**src/rtl/aes_inv_mix_columns_seq.sv**
```systemverilog
// Sequential AES InvMixColumns: one shared column datapath, one column per cycle.
// Optional macro AES_IMC_BYPASS_EN adds an inBypass input that passes the state through.
module aes_inv_mix_columns_seq (
  input  logic         clk,
  input  logic         rst,
  input  logic         inValid,
  output logic         inReady,
  input  logic [127:0] inData,
`ifdef AES_IMC_BYPASS_EN
  input  logic         inBypass,
`endif
  output logic         outValid,
  input  logic         outReady,
  output logic [127:0] outData
);

  typedef enum logic [1:0] {
    StIdle = 2'd0,
    StProc = 2'd1,
    StDone = 2'd2
  } st_e;

  st_e          st_q, st_d;
  logic [1:0]   col_q, col_d;
  logic [127:0] state_q, state_d;
  logic [31:0]  col_in, col_xf, col_new;

  function automatic logic [7:0] xtime(input logic [7:0] b);
    return {b[6:0], 1'b0} ^ (b[7] ? 8'h1b : 8'h00);
  endfunction

  // Returns {0E*a, 0B*a, 0D*a, 09*a} built from doubling chains only.
  function automatic logic [31:0] inv_mul(input logic [7:0] a);
    logic [7:0] x2, x4, x8;
    x2 = xtime(a);
    x4 = xtime(x2);
    x8 = xtime(x4);
    return {x8 ^ x4 ^ x2, x8 ^ x2 ^ a, x8 ^ x4 ^ a, x8 ^ a};
  endfunction

  always_comb begin
    col_in = 32'h0;
    unique case (col_q)
      2'd0: col_in = state_q[127:96];
      2'd1: col_in = state_q[95:64];
      2'd2: col_in = state_q[63:32];
      2'd3: col_in = state_q[31:0];
      default: col_in = 32'h0;
    endcase
  end

  // Shared column datapath; m<r> = {0E,0B,0D,09} multiples of row-r input byte.
  logic [31:0] m0, m1, m2, m3;
  always_comb begin
    m0 = inv_mul(col_in[31:24]);
    m1 = inv_mul(col_in[23:16]);
    m2 = inv_mul(col_in[15:8]);
    m3 = inv_mul(col_in[7:0]);
    col_xf[31:24] = m0[31:24] ^ m1[23:16] ^ m2[15:8]  ^ m3[7:0];
    col_xf[23:16] = m0[7:0]   ^ m1[31:24] ^ m2[23:16] ^ m3[15:8];
    col_xf[15:8]  = m0[15:8]  ^ m1[7:0]   ^ m2[31:24] ^ m3[23:16];
    col_xf[7:0]   = m0[23:16] ^ m1[15:8]  ^ m2[7:0]   ^ m3[31:24];
  end

`ifdef AES_IMC_BYPASS_EN
  logic bypass_q, bypass_d;
  assign col_new = bypass_q ? col_in : col_xf;
`else
  assign col_new = col_xf;
`endif

  always_comb begin
    st_d    = st_q;
    col_d   = col_q;
    state_d = state_q;
`ifdef AES_IMC_BYPASS_EN
    bypass_d = bypass_q;
`endif
    case (st_q)
      StIdle: begin
        if (inValid) begin
          state_d = inData;
          col_d   = 2'd0;
          st_d    = StProc;
`ifdef AES_IMC_BYPASS_EN
          bypass_d = inBypass;
`endif
        end
      end
      StProc: begin
        unique case (col_q)
          2'd0: state_d[127:96] = col_new;
          2'd1: state_d[95:64]  = col_new;
          2'd2: state_d[63:32]  = col_new;
          2'd3: state_d[31:0]   = col_new;
          default: ;
        endcase
        col_d = col_q + 2'd1;
        if (col_q == 2'd3) st_d = StDone;
      end
      StDone: begin
        if (outReady) st_d = StIdle;
      end
      default: st_d = StIdle;
    endcase
  end

  always_ff @(posedge clk) begin
    if (rst) begin
      st_q    <= StIdle;
      col_q   <= 2'd0;
      state_q <= 128'h0;
`ifdef AES_IMC_BYPASS_EN
      bypass_q <= 1'b0;
`endif
    end else begin
      st_q    <= st_d;
      col_q   <= col_d;
      state_q <= state_d;
`ifdef AES_IMC_BYPASS_EN
      bypass_q <= bypass_d;
`endif
    end
  end

  assign inReady  = (st_q == StIdle);
  assign outValid = (st_q == StDone);
  assign outData  = state_q;

endmodule
```
**config.mk**
```make
export PLATFORM = ihp-sg13g2
export DESIGN_NAME = aes_inv_mix_columns_seq
export DESIGN_NICKNAME = d
export VERILOG_FILES = /design/src/rtl/aes_inv_mix_columns_seq.sv
export SDC_FILE = /design/constraint.sdc
export NUM_CORES = 1
export LEC_CHECK = 0
export BUFFER_PORTS_ARGS = -buffer_cell sg13g2_buf_2
export CORE_MARGIN = 25
export CORE_UTILIZATION = 34
export CTS_BUF_LIST = sg13g2_buf_8
export DETAILED_ROUTE_END_ITERATION = 10
export HOLD_SLACK_MARGIN = 0.15
export PLACE_DENSITY_LB_ADDON = 0.08
export SETUP_SLACK_MARGIN = 0.15
export SYNTH_ARGS = -nofsm -noshare
export SYNTH_HDL_FRONTEND = slang
export SYNTH_SLANG_ARGS = --single-unit
```
**constraint.sdc**
```tcl
create_clock -name clk -period 2.38 [get_ports clk]
set_input_delay 0.476 -clock clk [delete_from_list [all_inputs] [get_ports clk]]
set_output_delay 0.476 -clock clk [all_outputs]
set_load 0.05 [all_outputs]
```
==> results of run 1 <==
flip-flops by register name, indices dropped and copies added, names as in the netlist:
register	count
col_q	2
st_q	2
outData	128
cells in the mapped netlist (all sizes together):
| library cell | number |
|---|---|
| inv | 4 |
| a22oi | 2 |
| tiehi | 1 |
| nor2b | 2 |
| xnor2 | 176 |
| xor2 | 31 |
| a21o | 5 |
| o21ai | 132 |
| and2 | 11 |
| buf | 90 |
| nand2b | 6 |
| mux2 | 11 |
| nand2 | 14 |
| mux4 | 32 |
| nor3 | 1 |
| nand3 | 5 |
| and3 | 1 |
| nor2 | 23 |
| a21oi | 261 |
| dfrbpq | 132 |
power by group through the flow:
stage | combinational (mW) | sequential [mW] | clock [mW]
after global routing | 8.99 | 3.96 | 2.44
after global placement | 7.97 | 3.93 | 0
final | 8.30 | 3.91 | 2.30
after detailed placement | 7.93 | 3.93 | 0
after floorplan | 5.05 | 4.58 | 0
after CTS | 8.17 | 3.91 | 2.31
per-stage QoR:
step	total power [mW]	setup WS, ps	std cells	util (%)
6_report	14.5	199	1464	46.0
5_1_grt	15.4	78.3	1464	46.0
4_1_cts	14.4	150	1443	45.5
3_3_place_gp	11.9	57.7	1379	42.7
2_1_floorplan	9.63	495	1071	-
3_5_place_dp	11.9	41.6	1379	42.7
worst register-to-register path: stages, from the launching register on:
cell and delay (ps):
dfrbpq_1 230, buf_8 140, buf_4 170, mux4_1 320, xor2_1 100, buf_2 110, xor2_1 140, buf_2 110
xnor2_1 140, xor2_1 160, xnor2_1 140, nand2_1 180, a21oi_1 110
path summary, 6_finish.rpt:
kind	cells past startpoint	startpoint	slack [ps]	endpoint
worst min-delay path	2	rst	320	st_q[1]$_SDFFE_PP0P_
worst max-delay path	12	col_q[1]$_SDFFE_PP0P_	200	outData[27]$_SDFFE_PP0P_
worst min register to register	2	outData[40]$_SDFFE_PP0P_	340	outData[40]$_SDFFE_PP0P_
worst max register to register	12	col_q[1]$_SDFFE_PP0P_	200	outData[27]$_SDFFE_PP0P_
logic make-up (layout without fill, tap and decap cells):
logic type / count (synthesis) / in the layout / share of synthesized area [%]
AND/OR/NAND/NOR: 63 / 63 / 3.24
other: 1 / 132 / 0.0455
buffers and inverters: 94 / 487 / 5.36
flip-flops: 132 / 132 / 40.6
AO/OA/AOI/OAI: 400 / 400 / 23.0
XOR/XNOR: 207 / 207 / 18.8
multiplexers: 43 / 43 / 8.90
final cells by class:
type                       count  area (um2)
multi-input combinational    713        8630
clock buffer                  49        1160
inverter                       4        21.8
clock inverter                 4        21.8
sequential                   132        6470
timing repair buffer         430        3760
fill                        2865       24700
tie                          132         958
metal layers:
| layer | GRT usage [%] | vias to the layer above | routed length, um |
|---|---|---|---|
| Metal1 | - | 4358 | - |
| Metal2 | 21.6 | 4019 | 25600 |
| Metal3 | 16.9 | 141 | 26000 |
| Metal4 | 0.0595 | 0 | 1110 |
| Metal5 | 0 | - | 0 |
timing repair:
action / 4_1_cts / 5_1_grt
hold buffers: 0 / 0
gates resized for setup: 3 / 6
setup buffers: 11 / 21
endpoints found under the setup margin: 47 / 71
pin swaps: 7 / 11
endpoints found under the hold margin: 0 / 0
==> impl_metrics.csv, run 1 <==
group,metric,value,unit
yosys,synth.area.top_cells,"dfrbpq_1, xnor2_1, a21oi_1, mux4_1, o21ai_1",
yosys,synth-seq-cells,132,
worst_setup_path,start_kind,"flip-flop",
pwr,ir_drop,31.6,mV
worst_setup_path,cp-end-kind,"flip-flop",
yosys,netlist_area,15900,um2
routing,wl_per_cell,36.0,um
floorplan,die_height,267,um
timing,period_share,91.6,%
timing,post-route-min-period,2180,ps
place,hpwlAfterDp,43200,um
pwr,p_leak,1650,nW
clocking,cts_root_buffer,"buf_8",
routing,ant_nets,0,
routing,vias,8518,
floorplan,dieArea,71000,um2
worst_setup_path,setup.worst_path.class,"reg -> reg",
worst_setup_path,arrival,2350,ps
floorplan,ioPinCount,262,
timing,final_max_slew_viol_count,0,
timing,relSlewSlack,82.6,%
routing,dr.first_iter.drc_count,450,
worst_setup_path,cpPeakStageDelay,320,ps
global_routing,first_global_vias,9054,
timing,setup_viol,0,
finish,final_common_cell,"buf_2",
yosys,yosysTopAreaCell,"dfrbpq_1",
yosys,syn_inst,940,
yosys,synth.avg_cell_area,17.0,um2
yosys,yosysTopAreaCellShare,40.6,%
routing,avgViaCountPerCell,5.82,
yosys,synth.distinct_cells,27,
worst_setup_path,crit_family,"XOR/XNOR gates",
pwr,pwr-share-comb,57.2,%
clocking,clkTransAtPathRegs,30,ps
floorplan,tap-cell-count,0,
timing,setup_tns,0,ps
timing,fmax,0.458,GHz
clocking,clkLatencyLatePin,320,ps
clocking,clockBufferDepth,3,
clocking,clock_sinks,132,
global_routing,gr-total-overflow,0,
finish,final_nets,1594,
worst_setup_path,crit_path_frequent_cell,"xor2_1",
clocking,cts_buffers,49,
timing,rsz0062_at_grt,"yes",
finish,area_growth,31.8,%
pwr,swShare,41.0,%
status,violations,"max-fanout violations",
floorplan,start_util,34.9,%
clocking,tritoncts,"done",
routing,drt-total-wl,52700,um
timing,finClkSkew,22.3,ps
min_path,hold_path_class,"in -> reg",
finish,antennaDiodeCount,0,
finish,fin_area,21000,um2
yosys,synth-seq-area-share,40.6,%
place,io_buffer_count,261,
pwr,seqPwrFrac,26.9,%
floorplan,core-area,45700,um2
worst_setup_path,crit_required,2550,ps
pwr,intPower,8.56,mW
pwr,power.density,690,nW/um2
run,maxCapViolCount,0,
finish,drive_above_1_share,24.3,%
floorplan,row_count,56,
worst_setup_path,crit_buf_inv,4,
pwr,clockPowerShare,15.8,%
pwr,p_sw,5.94,mW
global_routing,grt_max_degree,17,
timing,hold_ws,324,ps
worst_setup_path,path_cells,"buf_8 > buf_4 > mux4_1 > xor2_1 > buf_2 > xor2_1 > buf_2 > xnor2_1 > xor2_1 > xnor2_1 > nand2_1 > a21oi_1",
global_routing,grt_pass1_wl,74800,um
place,dpl_cell_area,19500,um2
timing,fanout_violations,1,
worst_setup_path,path_max_fanout,8,
floorplan,die_w,267,um
clocking,cts_max_level,5,
finish,final_cell_mix,"buf_2, a21oi_1, xnor2_1",
timing,worst_slew_pin_slew,436,ps
yosys,yosysWarnings,1,
global_routing,antenna_found_initial,0,
routing,drc,0,
timing,hold_viol,0,
global_routing,grt_usage,9.53,%
status,outcome,"finished, violations left",
place,gp_congestion,0.569,
routing,firstDrtPassIters,5,
worst_setup_path,critPathSlowestCell,"mux4_1",
(Power assumes the default switching activity.)
==> run 2, diff against run 1 <==
--- a/config.mk
+++ b/config.mk
@@ -7,7 +7,7 @@
 export LEC_CHECK = 0
 export BUFFER_PORTS_ARGS = -buffer_cell sg13g2_buf_2
 export CORE_MARGIN = 25
-export CORE_UTILIZATION = 34
+export CORE_UTILIZATION = 53
 export CTS_BUF_LIST = sg13g2_buf_8
 export DETAILED_ROUTE_END_ITERATION = 10
 export HOLD_SLACK_MARGIN = 0.15
==> impl_metrics.csv, run 2 (synthesized netlist as in run 1, its figures left out) <==
group,metric,value,unit
timing,finClkSkew,7.89,ps
worst_setup_path,r2r_slack,200,ps
floorplan,die_w,223,um
finish,drive_above_1_share,24.1,%
timing,fanout_violations,1,
finish,final_cell_mix,"buf_2, a21oi_1, xnor2_1",
timing,period_share,91.5,%
floorplan,core-area,29400,um2
pwr,pwr-share-comb,57.3,%
clocking,tritoncts,"done",
routing,wl_per_cell,32.6,um
timing,hold_ws,324,ps
timing,post-route-min-period,2180,ps
finish,regArea,6470,um2
routing,ant_nets,0,
clocking,cts_root_buffer,"buf_8",
worst_setup_path,cpPeakStageDelay,310,ps
global_routing,antenna_found_initial,0,
routing,vias,8748,
floorplan,row_count,45,
timing,setup_viol,0,
timing,final_max_slew_viol_count,0,
floorplan,start_util,54.2,%
pwr,power.density,688,nW/um2
pwr,seqPwrFrac,27.0,%
routing,drc,0,
clocking,cts_max_level,5,
global_routing,grt_usage,12.3,%
routing,firstDrtPassIters,5,
timing,setup_tns,0,ps
clocking,clockBufferDepth,3,
finish,multi_input_comb_area,8630,um2
status,violations,"max-fanout violations",
global_routing,first_global_vias,8702,
min_path,hold_path_class,"in -> reg",
global_routing,grt_max_degree,17,
timing,fmax,0.459,GHz
timing,rsz0062_at_grt,"no",
timing,hold_viol,0,
worst_setup_path,path_max_fanout,8,
global_routing,grt_pass1_wl,68800,um
routing,metal2Wirelength,23900,um
worst_setup_path,setup.worst_path.class,"reg -> reg",
finish,final_common_cell,"buf_2",
routing,routed-wl-metal3,22000,um
worst_setup_path,path_cells,"buf_8 > mux4_1 > buf_1 > xnor2_1 > xnor2_1 > xnor2_1 > xnor2_1 > mux2_2 > a21oi_1 > a21oi_1",
finish,antennaDiodeCount,0,
worst_setup_path,start_kind,"flip-flop",
pwr,ir_drop,18.9,mV
worst_setup_path,arrival,2360,ps
clocking,ctsHoldBuffers,0,
finish,final_cells,1462,
pwr,swShare,41.1,%
worst_setup_path,critPathSlowestCell,"mux4_1",
status,outcome,"finished, violations left",
floorplan,ioPinCount,262,
routing,drt-total-wl,47700,um
global_routing,gr-total-overflow,0,
floorplan,dieArea,49900,um2
finish,largest_reg_flops,128,
timing,worst_slew_pin_slew,348,ps
finish,final_util,71.4,%
place,place_inst,1376,
floorplan,die_height,223,um
clocking,clock_sinks,132,
pwr,p_leak,665,nW
clocking,cts_buffers,49,
pwr,p_sw,5.93,mW
finish,final_nets,1592,
place,io_buffer_count,261,
finish,area_growth,31.7,%
pwr,clockPowerShare,15.7,%
clocking,clkLatencyLatePin,310,ps
finish,num-fill-cells,1391,
floorplan,tap-cell-count,0,
routing,avgViaCountPerCell,5.98,
routing,top_layer,"Metal5",
worst_setup_path,cp-end-kind,"flip-flop",
run,maxCapViolCount,0,
worst_setup_path,crit_required,2560,ps
timing,relSlewSlack,86.1,%
pwr,intPower,8.51,mW
place,gp_congestion,0.577,
routing,dr_wl_metal4,1690,um
place,hpwlAfterDp,39000,um
clocking,clkTransAtPathRegs,20,ps
routing,dr.first_iter.drc_count,568,
worst_setup_path,crit_path_frequent_cell,"xnor2_1",
-- run 2: cell count changes in the layout (fill, tap and decap cells not counted), sizes merged --
cell | previous run | this run
buf | 479 | 477
-- run 2: worst max-delay path: cells and delay by family (launching register included) --
family | cells | cell delay, ps
buf+inv | 2 | 300
mux | 2 | 550
compound gates | 2 | 210
flops | 1 | 250
xor+xnor | 4 | 740
-- run 2: worst paths after layout --
kind	end	cells after the start	from
worst max-delay path	outData[78]$_SDFFE_PP0P_	10	col_q[0]$_SDFFE_PP0P_
worst min-delay path	st_q[1]$_SDFFE_PP0P_	2	rst
worst max register to register	outData[78]$_SDFFE_PP0P_	10	col_q[0]$_SDFFE_PP0P_
worst min register to register	outData[52]$_SDFFE_PP0P_	2	outData[52]$_SDFFE_PP0P_
-- run 2: layer usage --
layer   up-vias  GRT usage, %
Metal5        -             0
Metal4        2         0.103
Metal3      264          20.4
Metal2     4133          29.4
Metal1     4349             -
-- run 2: metrics by stage --
stage | instance area, um2 | setup slack [ps] | power [mW]
global route | 21000 | 111 | 15.1
floorplan | 16900 | 495 | 9.63
CTS | 20700 | 153 | 14.0
detailed placement | 19500 | 133 | 11.7
global placement | 19500 | 191 | 11.7
finish | 21000 | 202 | 14.4
-- run 2: layout make-up --
type | instances | share of cell area (%)
clock buffers | 49 | 5.51
clock inverters | 4 | 0.104
inverters | 4 | 0.104
multi-input cells | 713 | 41.1
flip-flops and latches | 132 | 30.8
tie cells | 132 | 4.56
repair buffers | 428 | 17.8
-- run 2: power groups by stage --
stage	Sequential [mW]	Clock (mW)	Combinational, mW
after CTS	3.90	2.26	7.86
after global routing	3.95	2.37	8.82
final	3.90	2.27	8.27
after global placement	3.92	0	7.74
after floorplan	4.58	0	5.05
after detailed placement	3.92	0	7.79
-- run 2: timing repair --
action / in CTS / in global routing
setup buffers: 2 / 31
pin swaps: 1 / 16
gates resized for setup: 0 / 7
endpoints found under the setup margin: 8 / 87
==> run 3, diff against run 2 <==
--- a/config.mk
+++ b/config.mk
@@ -5,6 +5,7 @@
 export SDC_FILE = /design/constraint.sdc
 export NUM_CORES = 1
 export LEC_CHECK = 0
+export ABC_AREA = 1
 export BUFFER_PORTS_ARGS = -buffer_cell sg13g2_buf_2
 export CORE_MARGIN = 25
 export CORE_UTILIZATION = 53
==> impl_metrics.csv, run 3 <==
group,metric,value,unit
yosys,synth_flop_cell,"dfrbpq_1",
finish,final_common_cell,"buf_2",
timing,relSlewSlack,83.8,%
yosys,yosysTopAreaCell,"dfrbpq_1",
clocking,tritoncts,"done",
global_routing,first_global_vias,11700,
timing,post-route-min-period,2190,ps
status,violations,"max-fanout violations",
clocking,clkLatencyLatePin,310,ps
routing,dr.first_iter.drc_count,853,
routing,avgViaCountPerCell,5.94,
yosys,synth.distinct_cells,27,
finish,final_cell_mix,"buf_2, a21oi_1, buf_1",
yosys,yosysWarnings,1,
yosys,synth-seq-area-share,35.0,%
routing,vias,12100,
worst_setup_path,crit_path_frequent_cell,"xnor2_1",
finish,num-fill-cells,1706,
global_routing,antenna_found_initial,0,
worst_setup_path,cpPeakStageDelay,220,ps
clocking,cts_buffers,49,
place,hpwlAfterDp,51600,um
yosys,synth.area.top_cells,"dfrbpq_1, xnor2_1, a21oi_1, nand2_1, o21ai_1",
floorplan,ioPinCount,262,
routing,firstDrtPassIters,5,
finish,multi_input_comb_area,10700,um2
floorplan,start_util,54.7,%
place,io_buffer_count,261,
finish,regArea,6470,um2
place,gp_congestion,0.583,
worst_setup_path,arrival,2360,ps
run,maxCapViolCount,0,
floorplan,dieArea,56000,um2
yosys,netlist_area,18500,um2
yosys,yosysTopAreaCellShare,35.0,%
clocking,cts_max_level,5,
floorplan,die_w,237,um
timing,setup_viol,0,
yosys,synth_most_common_cell,"a21oi_1",
pwr,p_leak,713,nW
min_path,hold_path_class,"reg -> reg",
timing,fmax,0.457,GHz
worst_setup_path,path_max_fanout,8,
global_routing,grt_pass1_wl,88500,um
place,place_ws,-99.9,ps
routing,drt-total-wl,62900,um
clocking,ctsHoldBuffers,0,
worst_setup_path,setup.worst_path.class,"reg -> reg",
clocking,clockBufferDepth,3,
timing,period_share,91.9,%
pwr,total_power,13.9,mW
timing,rsz0062_at_grt,"yes",
pwr,power.density,564,nW/um2
floorplan,row_count,48,
global_routing,grt_usage,14.4,%
timing,worst_slew_pin_slew,406,ps
clocking,clock_sinks,132,
routing,ant_nets,0,
clocking,clkTransAtPathRegs,20,ps
finish,largest_reg_flops,128,
yosys,syn_inst,1378,
worst_setup_path,crit_family,"XOR/XNOR gates",
global_routing,grt_max_degree,17,
yosys,synth.avg_cell_area,13.4,um2
clocking,cts_root_buffer,"buf_8",
floorplan,tap-cell-count,0,
global_routing,gr-total-overflow,0,
floorplan,core-area,33700,um2
timing,hold_viol,0,
timing,fanout_violations,1,
yosys,synth_common_cells,"a21oi_1, nand2_1, xnor2_1, o21ai_1, dfrbpq_1",
worst_setup_path,start_kind,"flip-flop",
worst_setup_path,critPathSlowestCell,"dfrbpq_2",
status,outcome,"finished, violations left",
worst_setup_path,crit_buf_inv,4,
yosys,synth-seq-cells,132,
timing,fin_ws,192,ps
routing,wl_per_cell,31.0,um
routing,drc,0,
finish,antennaDiodeCount,0,
worst_setup_path,path_cells,"buf_8 > nor2_1 > buf_2 > nand2_1 > o21ai_1 > nor2_1 > xnor2_1 > xnor2_1 > xnor2_1 > buf_2 > xnor2_1 > a21oi_1 > o21ai_1 > buf_1 > a21oi_1",
floorplan,die_height,237,um
worst_setup_path,crit_required,2550,ps
finish,drive_above_1_share,23.7,%
timing,finClkSkew,10.7,ps
finish,area_growth,33.9,%
finish,final_nets,2162,
pwr,ir_drop,14.6,mV
worst_setup_path,cp-end-kind,"flip-flop",
timing,final_max_slew_viol_count,0,
-- run 3: cell count changes in the layout (fill, tap and decap cells not counted), moves of 18 or more --
cell      previous run  this run
nand3_1              5        79
inv_1                8        82
buf_1              135       211
buf_2              281       314
mux4_1              32         0
nor2b_1              2        20
nand2_2              3        59
nand2b_1             5        25
nand2_1             11       196
-- run 3: worst reg2reg max path: cells and delay by family (launching register included) --
kind,cells,stage delay (ps)
AND/OR/NAND/NOR,3,290
flip-flops,1,220
buffers and inverters,4,610
XOR/XNOR,4,630
AO/OA/AOI/OAI,4,310
-- run 3: through the flow --
stage	cell area (um2)	hold slack, ps	std cells	setup TNS (ps)	utilization [%]
2_1_floorplan	19400	348	1509	0	-
3_3_place_gp	22500	314	1893	-208	66.7
3_5_place_dp	22500	320	1894	-1160	66.7
4_1_cts	23900	322	1969	0	71.0
5_1_grt	24700	321	2032	0	73.3
6_report	24700	322	2032	0	73.3
-- run 3: per-layer routing --
layer	part of all wire [%]	vias up	GRT usage (%)	wire length (um)
Metal3	47	629	24.8	29300
Metal1	-	5864	-	-
Metal5	0.38	-	0.144	242
Metal4	7.2	25	0.614	4560
Metal2	46	5542	32.9	28900
-- run 3: final cells by class --
class / instances / area share (%)
multi-input cells: 1075 / 43.3
flip-flops and latches: 132 / 26.2
repair buffers: 556 / 19.9
clock buffers: 49 / 4.68
tie cells: 132 / 3.88
inverters: 84 / 1.98
clock inverters: 4 / 0.0881
-- run 3: repair_timing --
item                       CTS  global route
gates resized for setup     18            72
pin swaps                   19            48
setup buffers               22            63
setup endpoints to repair  114           122
hold endpoints to repair     0             0
-- run 3: power breakdown --
group,internal [mW],switching [mW]
Sequential,3.54,0.258
Combinational,3.06,4.80
Clock,1.51,0.774
Total,8.11,5.83
-- run 3: cell families (layout without fill, tap and decap cells) --
| logic type | after synthesis | in the layout | synth area share (%) |
|---|---|---|---|
| compound gates | 425 | 425 | 21.3 |
| xor+xnor | 207 | 207 | 16.3 |
| buf+inv | 170 | 693 | 7.89 |
| flops | 132 | 132 | 35.0 |
| other cells | 1 | 132 | 0.0393 |
| simple gates | 443 | 443 | 19.4 |
-- run 3: worst paths after layout --
check                                start                        to  slack (ps)  depth (start not counted)
setup / recovery     col_q[0]$_SDFFE_PP0P_   outData[6]$_SDFFE_PP0P_         190                         15
hold / removal    outData[95]$_SDFFE_PP0P_  outData[95]$_SDFFE_PP0P_         320                          2
setup reg to reg     col_q[0]$_SDFFE_PP0P_   outData[6]$_SDFFE_PP0P_         190                         15
hold reg to reg   outData[95]$_SDFFE_PP0P_  outData[95]$_SDFFE_PP0P_         320                          2
